### src/rtl/riscv_v_pkg.sv
// Shared types and constants for the vector execute micro-op sequencer.
//   riscv_v_exe_seq_state_e : sequencer FSM states
//   riscv_v_lmul_t          : log2(LMUL) field as presented by decode
//   riscv_v_vreg_addr_t     : vector register address for the default register count
//   RISCV_V_EXE_MUL_LAT     : default multiplier latency (issue to result, cycles)
package riscv_v_pkg;

  localparam int unsigned RISCV_V_EXE_MUL_LAT = 3;
  localparam int unsigned RISCV_V_NUM_VREGS   = 32;

  typedef logic [$clog2(RISCV_V_NUM_VREGS)-1:0] riscv_v_vreg_addr_t;
  typedef logic [1:0] riscv_v_lmul_t;

  typedef enum logic [1:0] {
    StIdle,
    StIssue,
    StMulWait,
    StDrain
  } riscv_v_exe_seq_state_e;

endpackage

### src/rtl/riscv_v_exe_seq_addr_gen.sv
// Register address generation for the vector execute sequencer.
// Adds the micro-op index to each base register, wrapping modulo NUM_VREGS.
//   i_vs1 / i_vs2 / i_vd : base registers of the instruction
//   i_cnt                : micro-op index used for the source reads
//   i_wb_cnt             : micro-op index used for the writeback register
//   o_addra / o_addrb    : source read addresses
//   o_wb_addr            : writeback address
module riscv_v_exe_seq_addr_gen #(
  parameter int unsigned NUM_VREGS = 32,
  localparam int unsigned VA = $clog2(NUM_VREGS)
) (
  input  logic [VA-1:0] i_vs1,
  input  logic [VA-1:0] i_vs2,
  input  logic [VA-1:0] i_vd,
  input  logic [2:0]    i_cnt,
  input  logic [2:0]    i_wb_cnt,
  output logic [VA-1:0] o_addra,
  output logic [VA-1:0] o_addrb,
  output logic [VA-1:0] o_wb_addr
);

  localparam int unsigned SW = VA + 1;

  // One conditional subtract is enough: the offset never exceeds 7 < NUM_VREGS.
  function automatic logic [VA-1:0] wrap_add(input logic [VA-1:0] base, input logic [2:0] off);
    logic [SW-1:0] sum;
    sum = {1'b0, base} + SW'(off);
    if (sum >= SW'(NUM_VREGS)) begin
      sum = sum - SW'(NUM_VREGS);
    end
    return sum[VA-1:0];
  endfunction

  assign o_addra   = wrap_add(i_vs1, i_cnt);
  assign o_addrb   = wrap_add(i_vs2, i_cnt);
  assign o_wb_addr = wrap_add(i_vd, i_wb_cnt);

endmodule

### src/rtl/riscv_v_exe_seq.sv
// Vector execute micro-op sequencer. Cracks one decoded instruction into per-register
// micro-ops, drives register-file reads, ALU-valid and writeback strobes, and paces
// multiply micro-ops around the non-pipelined multiplier.
// Optional feature macro RISCV_V_EXE_SEQ_LMUL_EN: when defined req_lmul is honoured
// (1..8 micro-ops); when undefined every instruction is a single micro-op.
// Ports:
//   i_clk, i_rst (sync, active high), i_kill (abort in-flight instruction)
//   i_req_valid / o_req_ready, i_req_vd/vs1/vs2, i_req_lmul, i_req_is_mul, i_req_is_reduct
//   o_rf_rd_en, o_rf_rd_addra, o_rf_rd_addrb : register-file read port
//   o_alu_valid, o_alu_first                 : operand-valid strobe, first micro-op flag
//   o_wb_valid, o_wb_addr, o_wb_last         : writeback strobe, address, final flag
//   o_busy                                   : an instruction is in flight
module riscv_v_exe_seq
  import riscv_v_pkg::*;
#(
  parameter int unsigned MUL_LAT   = RISCV_V_EXE_MUL_LAT,
  parameter int unsigned NUM_VREGS = 32,
  localparam int unsigned VA = $clog2(NUM_VREGS)
) (
  input  logic          i_clk,
  input  logic          i_rst,
  input  logic          i_kill,
  input  logic          i_req_valid,
  output logic          o_req_ready,
  input  logic [VA-1:0] i_req_vd,
  input  logic [VA-1:0] i_req_vs1,
  input  logic [VA-1:0] i_req_vs2,
  input  riscv_v_lmul_t i_req_lmul,
  input  logic          i_req_is_mul,
  input  logic          i_req_is_reduct,
  output logic          o_rf_rd_en,
  output logic [VA-1:0] o_rf_rd_addra,
  output logic [VA-1:0] o_rf_rd_addrb,
  output logic          o_alu_valid,
  output logic          o_alu_first,
  output logic          o_wb_valid,
  output logic [VA-1:0] o_wb_addr,
  output logic          o_wb_last,
  output logic          o_busy
);

  localparam logic [2:0] WaitInit = 3'(MUL_LAT - 1);

  riscv_v_exe_seq_state_e r_state, w_state_d;
  logic [VA-1:0] r_vd, r_vs1, r_vs2;
  logic          r_is_mul, r_is_reduct;
  logic [2:0]    r_wcnt, w_wcnt_d;
  logic [2:0]    w_cnt;
  logic          w_last;
  logic          w_flush, w_accept, w_cnt_inc, w_issue, w_mul_wb_cyc, w_wb_valid;
  logic          r_alu_valid, r_alu_first, r_wb_valid, r_wb_last;
  logic [VA-1:0] r_wb_addr;
  logic [VA-1:0] w_addra, w_addrb, w_wb_addr;

  assign w_flush      = i_rst | i_kill;
  assign w_issue      = (r_state == StIssue);
  assign w_mul_wb_cyc = (r_state == StMulWait) && (r_wcnt == 3'd0);

`ifdef RISCV_V_EXE_SEQ_LMUL_EN
  logic [2:0] r_cnt, r_n_m1;

  always_ff @(posedge i_clk) begin
    if (i_rst) begin
      r_cnt  <= '0;
      r_n_m1 <= '0;
    end else if (w_accept) begin
      r_cnt  <= '0;
      r_n_m1 <= 3'((4'd1 << i_req_lmul) - 4'd1);
    end else if (w_cnt_inc) begin
      r_cnt <= r_cnt + 3'd1;
    end
  end

  assign w_cnt  = r_cnt;
  assign w_last = (r_cnt == r_n_m1);
`else
  logic w_unused_lmul;
  assign w_unused_lmul = ^{i_req_lmul, w_cnt_inc};
  assign w_cnt         = '0;
  assign w_last        = 1'b1;
`endif

  always_comb begin
    w_state_d = r_state;
    w_wcnt_d  = r_wcnt;
    w_accept  = 1'b0;
    w_cnt_inc = 1'b0;
    unique case (r_state)
      StIdle: begin
        if (i_req_valid) begin
          w_accept  = 1'b1;
          w_state_d = StIssue;
        end
      end
      StIssue: begin
        if (r_is_mul) begin
          w_wcnt_d  = WaitInit;
          w_state_d = StMulWait;
        end else if (w_last) begin
          w_state_d = StDrain;
        end else begin
          w_cnt_inc = 1'b1;
        end
      end
      StMulWait: begin
        if (r_wcnt == 3'd0) begin
          if (w_last) begin
            w_state_d = StIdle;
          end else begin
            w_cnt_inc = 1'b1;
            w_state_d = StIssue;
          end
        end else begin
          w_wcnt_d = r_wcnt - 3'd1;
        end
      end
      StDrain: w_state_d = StIdle;
      default: w_state_d = StIdle;
    endcase
    // Abort wins over every transition, including acceptance of a new request.
    if (w_flush) begin
      w_state_d = StIdle;
      w_accept  = 1'b0;
      w_cnt_inc = 1'b0;
    end
  end

  always_ff @(posedge i_clk) begin
    if (i_rst) begin
      r_state     <= StIdle;
      r_wcnt      <= '0;
      r_vd        <= '0;
      r_vs1       <= '0;
      r_vs2       <= '0;
      r_is_mul    <= 1'b0;
      r_is_reduct <= 1'b0;
    end else begin
      r_state <= w_state_d;
      r_wcnt  <= w_wcnt_d;
      if (w_accept) begin
        r_vd        <= i_req_vd;
        r_vs1       <= i_req_vs1;
        r_vs2       <= i_req_vs2;
        r_is_mul    <= i_req_is_mul;
        r_is_reduct <= i_req_is_reduct;
      end
    end
  end

  riscv_v_exe_seq_addr_gen #(
    .NUM_VREGS (NUM_VREGS)
  ) u_addr_gen (
    .i_vs1     (r_vs1),
    .i_vs2     (r_vs2),
    .i_vd      (r_vd),
    .i_cnt     (w_cnt),
    .i_wb_cnt  (r_is_reduct ? 3'd0 : w_cnt),
    .o_addra   (w_addra),
    .o_addrb   (w_addrb),
    .o_wb_addr (w_wb_addr)
  );

  // Non-mul micro-ops retire the cycle after issue; mul writeback is decoded from the
  // wait counter instead.
  always_ff @(posedge i_clk) begin
    if (w_flush) begin
      r_alu_valid <= 1'b0;
      r_alu_first <= 1'b0;
      r_wb_valid  <= 1'b0;
      r_wb_last   <= 1'b0;
      r_wb_addr   <= '0;
    end else begin
      r_alu_valid <= w_issue;
      r_alu_first <= w_issue & (w_cnt == 3'd0);
      r_wb_valid  <= w_issue & ~r_is_mul & (~r_is_reduct | w_last);
      r_wb_last   <= w_issue & ~r_is_mul & w_last;
      r_wb_addr   <= w_wb_addr;
    end
  end

  assign w_wb_valid = ~w_flush & (r_wb_valid | (w_mul_wb_cyc & (~r_is_reduct | w_last)));

  assign o_req_ready   = (r_state == StIdle) & ~w_flush;
  assign o_rf_rd_en    = w_issue & ~w_flush;
  assign o_rf_rd_addra = o_rf_rd_en ? w_addra : '0;
  assign o_rf_rd_addrb = o_rf_rd_en ? w_addrb : '0;
  assign o_alu_valid   = r_alu_valid & ~w_flush;
  assign o_alu_first   = r_alu_first & ~w_flush;
  assign o_wb_valid    = w_wb_valid;
  assign o_wb_addr     = w_wb_valid ? (w_mul_wb_cyc ? w_wb_addr : r_wb_addr) : '0;
  assign o_wb_last     = w_wb_valid & (r_wb_last | (w_mul_wb_cyc & w_last));
  assign o_busy        = (r_state != StIdle) & ~i_rst;

endmodule

### config.mk
export PLATFORM = ihp-sg13g2
export DESIGN_NAME = riscv_v_exe_seq
export DESIGN_NICKNAME = d
export VERILOG_FILES = /design/src/rtl/riscv_v_pkg.sv /design/src/rtl/riscv_v_exe_seq_addr_gen.sv /design/src/rtl/riscv_v_exe_seq.sv
export SDC_FILE = /design/constraint.sdc
export NUM_CORES = 1
export LEC_CHECK = 0
export BUFFER_PORTS_ARGS = -buffer_cell sg13g2_buf_2
export CAP_MARGIN = 0
export CORE_UTILIZATION = 32
export DETAILED_ROUTE_END_ITERATION = 10
export GPL_ROUTABILITY_DRIVEN = 0
export PLACE_DENSITY = 0.61
export SETUP_SLACK_MARGIN = 0.5
export SLEW_MARGIN = 20
export SYNTH_ARGS = -nofsm -noshare
export SYNTH_HDL_FRONTEND = slang
export SYNTH_SLANG_ARGS = --single-unit
### constraint.sdc
create_clock -name i_clk -period 2.7 [get_ports i_clk]
set_input_delay 0.135 -clock i_clk [delete_from_list [all_inputs] [get_ports i_clk]]
set_output_delay 0.135 -clock i_clk [all_outputs]
set_load 0.02 [all_outputs]
==> metrics.txt, run 1 <==
run status complete, no violations; NetSw approximately 110 uW; Final Hold Slack 0.1257 ns; post-synthesis sequential area ratio around 52%; final count of pins violating max slew 0; Max Root-Sink Buffers 2; first-pass GRT wire length 6991 um; Worst-path clk slew approximately 0.050 ns; # IOs 45; total track usage under 10%; register bit total from synthesis 28; RSZ-0062 raised after global routing no; cts hold-fix bufs 0; CP endpoint kind primary output; Vias 997; chip width approximately 130 um; MaxCap Viol Count 0; Root Driver buf_4; Detail Placement HPWL between 3000 and 4000 um; # clock sinks 28; CTS tree done; clock period minus worst slack 1.470 ns; Tap Count 0; Cell Area, Synth around 0.0026 mm2; fraction of layout cells with a size suffix above 1 about a quarter; Area Growth Syn to Fin 20.19%; Req. time, crit path 2.57 ns; max-fanout violation count 0; endpoints failing hold 0; Netlist cell types 27; via count of the first global-routing pass between 1000 and 1500; Gate power share slightly below 7%; CP Launch Type register; wire per inst 22.18 um; initial DRC count 31; Main synth FF type dfrbpq_1; Arr. time, crit path around 1.3 ns; achievable frequency slightly below 700 MHz; actual slew at the worst max-slew pin roughly 0.34 ns; syn avg cell area between 15 and 20 um2; initial antenna violation count 0; LEAKAGE between 300 and 400 nW; Final ANT Viol Nets 0; clock insertion delay at the later pin of the skew report about 0.2 ns; Gate Count Post-Synth roughly 140; Die Footprint between 0.015 and 0.02 mm2; nets roughly 230; Die Span Y about 130 um; type of the worst setup path register to primary output; Net Sw Frac about 14%; Pint between 600 and 700 uW; largest net degree at the start of global routing 9; grt ovf 0; Placeable Area slightly below 0.008 mm2; Post-route DRC 0; worst relative slew slack 86.53%; Ant. Diodes 0; peak supply drop approximately 1.8 mV; IO Port Bufs 41; CTS resizes 0; Starting Density between 30% and 40%; row count 23; Final Setup Violations 0; drt pass-1 iters 4; yosys warns 1; vias per cell roughly 4.8; final period utilization a little over half; Max Clock Skew 0.002345 ns; clock group share of total power about a fifth; Flop pwr share between 70% and 80%; Hold WC Path Type input pin to register; PD cells 249.5 mW/mm2; final wirelength ~4600 um; crit path max fanout 8; htree depth 2; postcts setup bufs 0; setup TNS 0 ns; number of clock buffers inserted by TritonCTS 5
-- layout make-up --
cell class	instances	area, um2
fillers	506	4681
flip-flops and latches	28	1372
multi-input cells	90	1052
repair buffers	50	437.3
tie cells	28	203.2
clock buffers	5	72.58
inverters	5	27.22
-- kinds of logic (layout without fill, tap and decap cells) --
kind of cell	count (synthesis)	count (layout)	share of synthesized area, %
compound gates	8	8	3.101
flops	28	28	52.10
simple gates	61	61	22.40
mux	21	21	14.47
buf+inv	16	60	7.650
other cells	1	28	0.2757
-- sequential cells by signal, summed over array words and instances (netlist names) --
register     flops
r_vd             5
r_vs1            5
r_vs2            5
r_wb_addr        5
r_wcnt           3
r_state          2
r_alu_first      1
r_is_mul         1
r_wb_last        1
-- per-stage QoR --
| step | utilization (%) | power [mW] | worst slack, ns | cell area [um2] | instances |
|---|---|---|---|---|---|
| finish | 40.33 | 0.7895 | 1.230 | 3164 | 206 |
| global route | 40.33 | 0.8169 | 1.052 | 3164 | 206 |
| CTS | 40.33 | 0.7991 | 1.188 | 3164 | 206 |
| detailed placement | 39.41 | 0.6460 | 1.413 | 3092 | 201 |
| global placement | 39.41 | 0.6451 | 1.429 | 3092 | 201 |
| floorplan | - | 0.6324 | 1.579 | 2829 | 162 |
-- worst max-delay path, stage by stage, from the launching register on --
cell      delay [ns]
dfrbpq_1        0.20
buf_1           0.16
nand2b_1        0.15
nor2_1          0.19
buf_1           0.21
and2_1          0.13
buf_2           0.10
-- layout by cell type, fill, tap and decap left out, drive strengths merged, types with 2 or more instances in the layout --
| cell | count |
|---|---|
| nor2b | 17 |
| and2 | 18 |
| nor2 | 5 |
| nand3 | 4 |
| and3 | 5 |
| inv | 5 |
| a21oi | 5 |
| mux2 | 21 |
| nand2 | 2 |
| nor3 | 3 |
| nor4 | 2 |
| tiehi | 28 |
| buf | 55 |
| dfrbpq | 28 |
-- cells in the mapped netlist, types with 2 or more instances --
cell type,n,area share (%)
a21oi_1,5,1.7
and2_1,18,6.2
and3_1,5,2.4
buf_1,7,1.9
buf_16,2,3.4
dfrbpq_1,28,52
inv_1,5,1.0
mux2_1,21,14
nand2_1,2,0.55
nand3_1,4,1.4
nor2_1,5,1.4
nor2b_1,17,5.9
nor3_1,2,0.69
-- metal layers --
layer | wire (um) | GRT usage, %
Metal5 | 0 | 0
Metal2 | 2494 | 10.08
Metal4 | 7 | 0
Metal3 | 2068 | 6.713
-- power by group through the flow --
stage	logic, mW	clock network, mW	registers [mW]
final	0.0535	0.152	0.584
after global routing	0.0594	0.173	0.585
after CTS	0.0536	0.161	0.584
after detailed placement	0.0535	0	0.593
after global placement	0.0529	0	0.592
after floorplan	0.0414	0	0.591
-- worst paths after layout --
check | endpoint | startpoint | cells after the start | slack, ns
worst max-delay path | o_rf_rd_addra[1] | r_state[0]$_SDFFE_PP0P_ | 6 | 1.23
worst max register to register | r_vs2[4]$_SDFFE_PP0P_ | r_state[1]$_SDFFE_PP0P_ | 5 | 1.48
worst min register to register | r_wb_addr[0]$_SDFF_PP0_ | r_vd[0]$_SDFFE_PP0P_ | 1 | 0.29
worst min-delay path | r_vs1[1]$_SDFFE_PP0P_ | i_req_vs1[1] | 2 | 0.13
(Power assumes the default switching activity.)
==> run 2, diff against run 1 <==
==> constraint.sdc (replaced) <==
create_clock -name i_clk -period 1.4 [get_ports i_clk]
set_input_delay 0.07 -clock i_clk [delete_from_list [all_inputs] [get_ports i_clk]]
set_output_delay 0.07 -clock i_clk [all_outputs]
set_load 0.02 [all_outputs]
==> run 2 against run 1 <==
Clock skew is 0.0015 ns higher. Combinational power up 140%. First-iteration DRC count is 26% lower. Cell count is 10% higher. Highest routed layer unchanged. Critical path type unchanged. Setup slack got worse by 0.86 ns. Via count up 7.1%. Global-route usage about the same. Clock power is 110% higher.
==> metrics.txt, run 2 (synthesized netlist as in run 1, its figures left out) <==
peak supply drop 7.236 mV (+300%); Req. time, crit path 1.33 ns (-1.24 ns); MaxCap Viol Count 0 (unchanged); Final Hold Slack 0.05941 ns (-0.06631 ns); Arr. time, crit path 0.96 ns (-0.37 ns); Reg area 0.001379 mm2 (+0.53%); Hold WC Path Type input pin to register; DR WL Metal3 2004 um (-3.1%); FF-to-FF setup slack 0.41 ns (-1.07 ns); CTS tree done; vias per cell 4.705 (-2.8%); RSZ-0062 raised after global routing yes; worst relative slew slack 89.02% (+2.5 points); # clock sinks 28 (unchanged); final count of pins violating max slew 0 (unchanged); cts hold-fix bufs 0 (unchanged); final wirelength 4582 um (+0.26%); Ant. Diodes 0 (unchanged); DR top layer Metal4; Flop pwr share 71.5% (-2.5 points); filler instances 476 (-5.9%); clock group share of total power 20.4% (+1.2 points); total track usage 4.091% (-0.0065 points); worst hold stages 2 (unchanged); Max Root-Sink Buffers 2 (unchanged); Placeable Area 0.007845 mm2 (unchanged); Die Footprint 0.01580 mm2 (unchanged); initial antenna violation count 0 (unchanged); Cell Chain, Critical Path nor3_2, nand3_1, buf_4, mux2_1, buf_8; Final Instance Area 0.003574 mm2 (+13%); Reg-to-Reg Start r_state[0]$_SDFFE_PP0P_; Final ANT Viol Nets 0 (unchanged); clock period minus worst slack slightly above 1 ns; Hold Path Sink r_vs2[0]$_SDFFE_PP0P_; most common cell after layout, fill and taps aside buf_2; via count of the first global-routing pass 1138 (+5.3%); LEAKAGE 289.7 nW (-4.6%); Tap Count 0 (unchanged); Detail Placement HPWL 3463 um (-5.3%); largest net degree at the start of global routing 9 (unchanged); IO Port Bufs 41 (unchanged); setup TNS 0 ns (unchanged); Gate power share 8.1% (+1.3 points); Final Setup Violations 0 (unchanged); endpoints failing hold 0 (unchanged); wire per inst 20.19 um (-9.0%); Reg2Reg Depth 9 (+4); type of the worst setup path register to primary output; Root Driver buf_4; Post-route DRC 0 (unchanged); crit path max fanout 6 (-2); grt ovf 0 (unchanged); first-pass GRT wire length 7063 um (+1.0%); Cell Area, Placed 0.003101 mm2 (+0.29%); CP max stage delay 0.21 ns (about the same); nets 249 (+7.8%); run status complete, no violations; Area Growth Syn to Fin 35.77%; reg2reg end r_wb_last$_SDFF_PP0_; worst hold start i_req_vs2[0]; # IOs 45 (unchanged); final period utilization between 70 and 80%; initial DRC count 23 (-26%); NetSw 230.2 uW (+100%); Worst-path clk slew 0.05 ns (about the same); clock insertion delay at the later pin of the skew report 0.19 ns (about the same); CP Launch Type register; WL Metal4 3 um (-57%); Vias 1068 (+7.1%); most frequent cells in the layout buf_2 (40), tiehi (28), dfrbpq_1 (24); Net Sw Frac 14.59% (+0.22 points); row count 23 (unchanged); max-fanout violation count 0 (unchanged); Multi-input gate area 0.001080 mm2 (+2.6%); PD cells 441.5 mW/mm2 (+77%); slowest cell on the critical path dfrbpq_2; Pint 1.348 mW (+99%); Metal2 WL 2574 um (+3.2%); Starting Density 33.56% (unchanged); chip width 125.7 um (unchanged); fraction of layout cells with a size suffix above 1 30.84% (+7.5 points); drt pass-1 iters 4 (unchanged); Max Clock Skew 0.003883 ns (+0.001538 ns); htree depth 2 (unchanged); CP endpoint kind primary output; number of clock buffers inserted by TritonCTS 5 (unchanged); achievable frequency roughly 970 MHz; Die Span Y 125.7 um (unchanged); actual slew at the worst max-slew pin 0.2754 ns (-0.06227 ns)
-- run 2: changes by cell type in the layout (fill, tap and decap cells not counted), sizes merged --
cell  previous run  this run
buf             55        76
-- run 2: power groups by stage --
stage          combinational [mW]  sequential [mW]  clock (mW)
6_report                    0.128             1.13       0.321
5_1_grt                     0.141             1.13       0.366
4_1_cts                     0.119             1.13       0.336
3_5_place_dp                0.101             1.14           0
3_3_place_gp                0.101             1.14           0
2_1_floorplan              0.0805             1.14           0
-- run 2: worst max-delay path by stage --
stage	from	endpoint	slack, ns	cells past startpoint
after floorplan	r_state[0]$_SDFFE_PP0P_	r_is_mul$_SDFFE_PP0P_	0.36	6
after global placement	i_rst	o_rf_rd_addrb[3]	0.31	6
after detailed placement	i_rst	o_rf_rd_addrb[3]	0.32	6
after CTS	r_state[0]$_SDFFE_PP0P_	o_wb_addr[2]	0.36	5
after global routing	r_state[0]$_SDFFE_PP0P_	o_wb_addr[2]	0.28	5
final	r_state[0]$_SDFFE_PP0P_	o_wb_addr[2]	0.37	5
-- run 2: worst max-delay path: cells and delay by family (launching register included) --
kind | cells | cell delay, ns
buffers and inverters | 2 | 0.20
flip-flops | 1 | 0.21
multiplexers | 1 | 0.16
AND/OR/NAND/NOR | 2 | 0.20
-- run 2: final cells by class --
type,count,share of cell area (%)
flip-flops and latches,28,38.58
multi-input cells,90,30.20
repair buffers,68,22.13
tie cells,28,5.685
clock buffers,8,2.640
inverters,5,0.7614
-- run 2: repair_timing --
| item | in CTS | in global routing |
|---|---|---|
| pin swaps | 6 | 4 |
| endpoints found under the setup margin | 35 | 39 |
| resized for setup | 18 | 13 |
| setup buffers | 16 | 2 |
| hold endpoints to repair | 0 | 0 |
-- run 2: layer usage --
metal | vias to the layer above | GRT usage, %
Metal1 | 624 | -
Metal2 | 442 | 9.870
Metal3 | 2 | 6.849
Metal4 | 0 | 0
Metal5 | - | 0
-- run 2: stage by stage --
stage	std cells	power [mW]	util, %	setup slack [ns]
finish	227	1.578	45.56	0.3707
global route	227	1.636	45.56	0.2848
CTS	225	1.582	44.01	0.3553
detailed placement	201	1.245	39.52	0.3200
global placement	201	1.245	39.52	0.3103
floorplan	162	1.221	-	0.3568
==> run 3, diff against run 2 <==
==> constraint.sdc (replaced) <==
create_clock -name i_clk -period 1 [get_ports i_clk]
set_input_delay 0.05 -clock i_clk [delete_from_list [all_inputs] [get_ports i_clk]]
set_output_delay 0.05 -clock i_clk [all_outputs]
set_load 0.02 [all_outputs]
==> run 3 against run 2 <==
The flow now finishes with violations (setup timing). Setup slack lost 0.42 ns. Sequential share of layout area is 2.4 points lower. Routed wire length down 1.8%. Clock skew fell by 0.0016 ns. Combinational power up 44%. Design area increased by 6.4%. Worst hold slack worse by 0.018 ns. Sequential power increased by 40%. Critical endpoint is now o_rf_rd_addra[4]. Largest cell class unchanged.
==> metrics.txt, run 3 (synthesized netlist as in run 1, its figures left out) <==
Max Root-Sink Buffers 2 (unchanged); PD cells 582.7 mW/mm2 (+32%); Starting Density 33.56% (unchanged); # IOs 45 (unchanged); Root Driver buf_4; cts hold-fix bufs 0 (unchanged); largest net degree at the start of global routing 9 (unchanged); number of clock buffers inserted by TritonCTS 5 (unchanged); Pint 1.893 mW (+40%); FF-to-FF setup slack 0 ns (-0.41 ns); CP max stage delay 0.20 ns (about the same); final wirelength 4498 um (-1.8%); final count of pins violating max slew 0 (unchanged); Req. time, crit path 0.95 ns (-0.38 ns); type of the worst setup path register to primary output; Hold Path Sink r_vs1[1]$_SDFFE_PP0P_; IO Port Bufs 41 (unchanged); via count of the first global-routing pass 1200 (+5.4%); achievable frequency ~950 MHz; Post-route DRC 0 (unchanged); first-pass GRT wire length 7279 um (+3.1%); vias per cell 4.581 (-2.6%); most frequent cells in the layout tiehi (28), buf_2 (26), buf_8 (26); Reg-to-Reg Start r_state[1]$_SDFFE_PP0P_; CP Launch Type register; initial DRC count 37 (+61%); Final Hold Slack 0.04112 ns (-0.01829 ns); endpoints failing hold 0 (unchanged); crit-path most repeated cell buf_8; Net Sw Frac 14.58% (about the same); worst hold start i_req_vs1[1]; Multi-input gate area 0.001127 mm2 (+4.4%); Setup WS post-layout -0.05249 ns (-0.4232 ns); clock insertion delay at the later pin of the skew report 0.19 ns (about the same); Die Footprint 0.01580 mm2 (unchanged); Final Setup Violations 15 (+15); Worst-path clk slew 0.05 ns (about the same); Top Family by Delay on Critical Path simple AND/OR/NAND/NOR gates; peak supply drop 3.435 mV (-53%); RSZ-0062 raised after global routing yes; NetSw 323.0 uW (+40%); worst hold stages 2 (unchanged); Cell Chain, Critical Path buf_8, nand2b_1, nor2_2, buf_8, and2_2, buf_8; Total Power 2.216 mW (+40%); Ant. Diodes 0 (unchanged); Arr. time, crit path 1.00 ns (+0.04 ns); Reg area 0.001377 mm2 (-0.13%); reg2reg end r_vs1[2]$_SDFFE_PP0P_; LEAKAGE 281.6 nW (-2.8%); CTS tree done; clock group share of total power 20.4% (about the same); grt ovf 0 (unchanged); chip width 125.7 um (unchanged); Reg2Reg Depth 5 (-4); Die Span Y 125.7 um (unchanged); slowest cell on the critical path dfrbpq_2; row count 23 (unchanged); initial antenna violation count 0 (unchanged); total track usage 4.215% (+0.12 points); htree depth 2 (unchanged); MaxCap Viol Count 0 (unchanged); Tap Count 0 (unchanged); Placeable Area 0.007845 mm2 (unchanged); most common cell after layout, fill and taps aside tiehi; worst relative slew slack 94.52% (+5.5 points); Crit path buffers/inverters 3 (+1); fraction of layout cells with a size suffix above 1 39.21% (+8.4 points); wire per inst 19.81 um (-1.8%); Area Growth Syn to Fin 44.45%; crit path max fanout 8 (+2); run status finished, violations left; Final ANT Viol Nets 0 (unchanged); actual slew at the worst max-slew pin 0.1373 ns (-0.1382 ns); Vias 1040 (-2.6%); final period utilization 105.2%; CP endpoint kind primary output; drt pass-1 iters 3 (-1); Gate power share 8.3% (+0.2 points); Max Clock Skew 0.002312 ns (-0.001571 ns); Hold WC Path Type input pin to register; Flop pwr share 71.3% (-0.2 points); clock period minus worst slack around 1.1 ns; Detail Placement HPWL 3536 um (+2.1%); # clock sinks 28 (unchanged); nets 249 (unchanged); max-fanout violation count 0 (unchanged); filler instances 467 (-1.9%); failing checks setup timing
==> run 3: cell type report <==
type	count	share of cell area [%]
repair buffers	68	25.57
flip-flops and latches	28	36.21
clock buffers	8	2.481
multi-input cells	90	29.63
tie cells	28	5.344
inverters	5	0.7634
==> run 3: worst max-delay path by stage <==
stage | endpoint | slack [ns] | start | cells after the start
5_1_grt | o_rf_rd_addra[3] | -0.13 | r_state[1]$_SDFFE_PP0P_ | 6
3_5_place_dp | r_vd[0]$_SDFFE_PP0P_ | 0.03 | r_state[1]$_SDFFE_PP0P_ | 4
3_3_place_gp | r_vd[4]$_SDFFE_PP0P_ | 0.04 | r_state[1]$_SDFFE_PP0P_ | 4
6_report | o_rf_rd_addra[4] | -0.05 | r_state[1]$_SDFFE_PP0P_ | 6
2_1_floorplan | r_vd[2]$_SDFFE_PP0P_ | -0.04 | r_state[0]$_SDFFE_PP0P_ | 6
4_1_cts | o_rf_rd_addra[0] | -0.07 | r_state[1]$_SDFFE_PP0P_ | 6
==> run 3: per-stage QoR <==
stage / cells / worst slack (ns) / area (um2) / util, % / setup TNS (ns)
final: 227 / -0.05249 / 3803 / 48.47 / -0.5368
after global routing: 227 / -0.1287 / 3803 / 48.47 / -2.280
after CTS: 226 / -0.06726 / 3772 / 48.08 / -0.8025
after detailed placement: 207 / 0.02525 / 3217 / 41.00 / 0
after global placement: 207 / 0.04369 / 3217 / 41.00 / 0
after floorplan: 162 / -0.04311 / 2910 / - / -0.4311
==> run 3: power by group through the flow <==
stage                     clock network, mW  logic (mW)  registers [mW]
final                                 0.452       0.184            1.58
after global routing                  0.514       0.203            1.58
after CTS                             0.469       0.180            1.58
after detailed placement                  0       0.152            1.60
after global placement                    0       0.151            1.60
after floorplan                           0       0.116            1.60
==> run 3: per-layer routing <==
layer / track usage (%) / up-vias / wire length [um]
Metal1: - / 623 / -
Metal2: 8.995 / 413 / 2123
Metal3: 7.934 / 4 / 2354
Metal4: 0 / 0 / 20
Metal5: 0 / - / 0
==> run 3: repair_timing <==
action | in CTS | in global routing
setup buffers | 11 | 1
setup endpoints to repair | 45 | 48
resized for setup | 38 | 5
pin swaps | 5 | 2
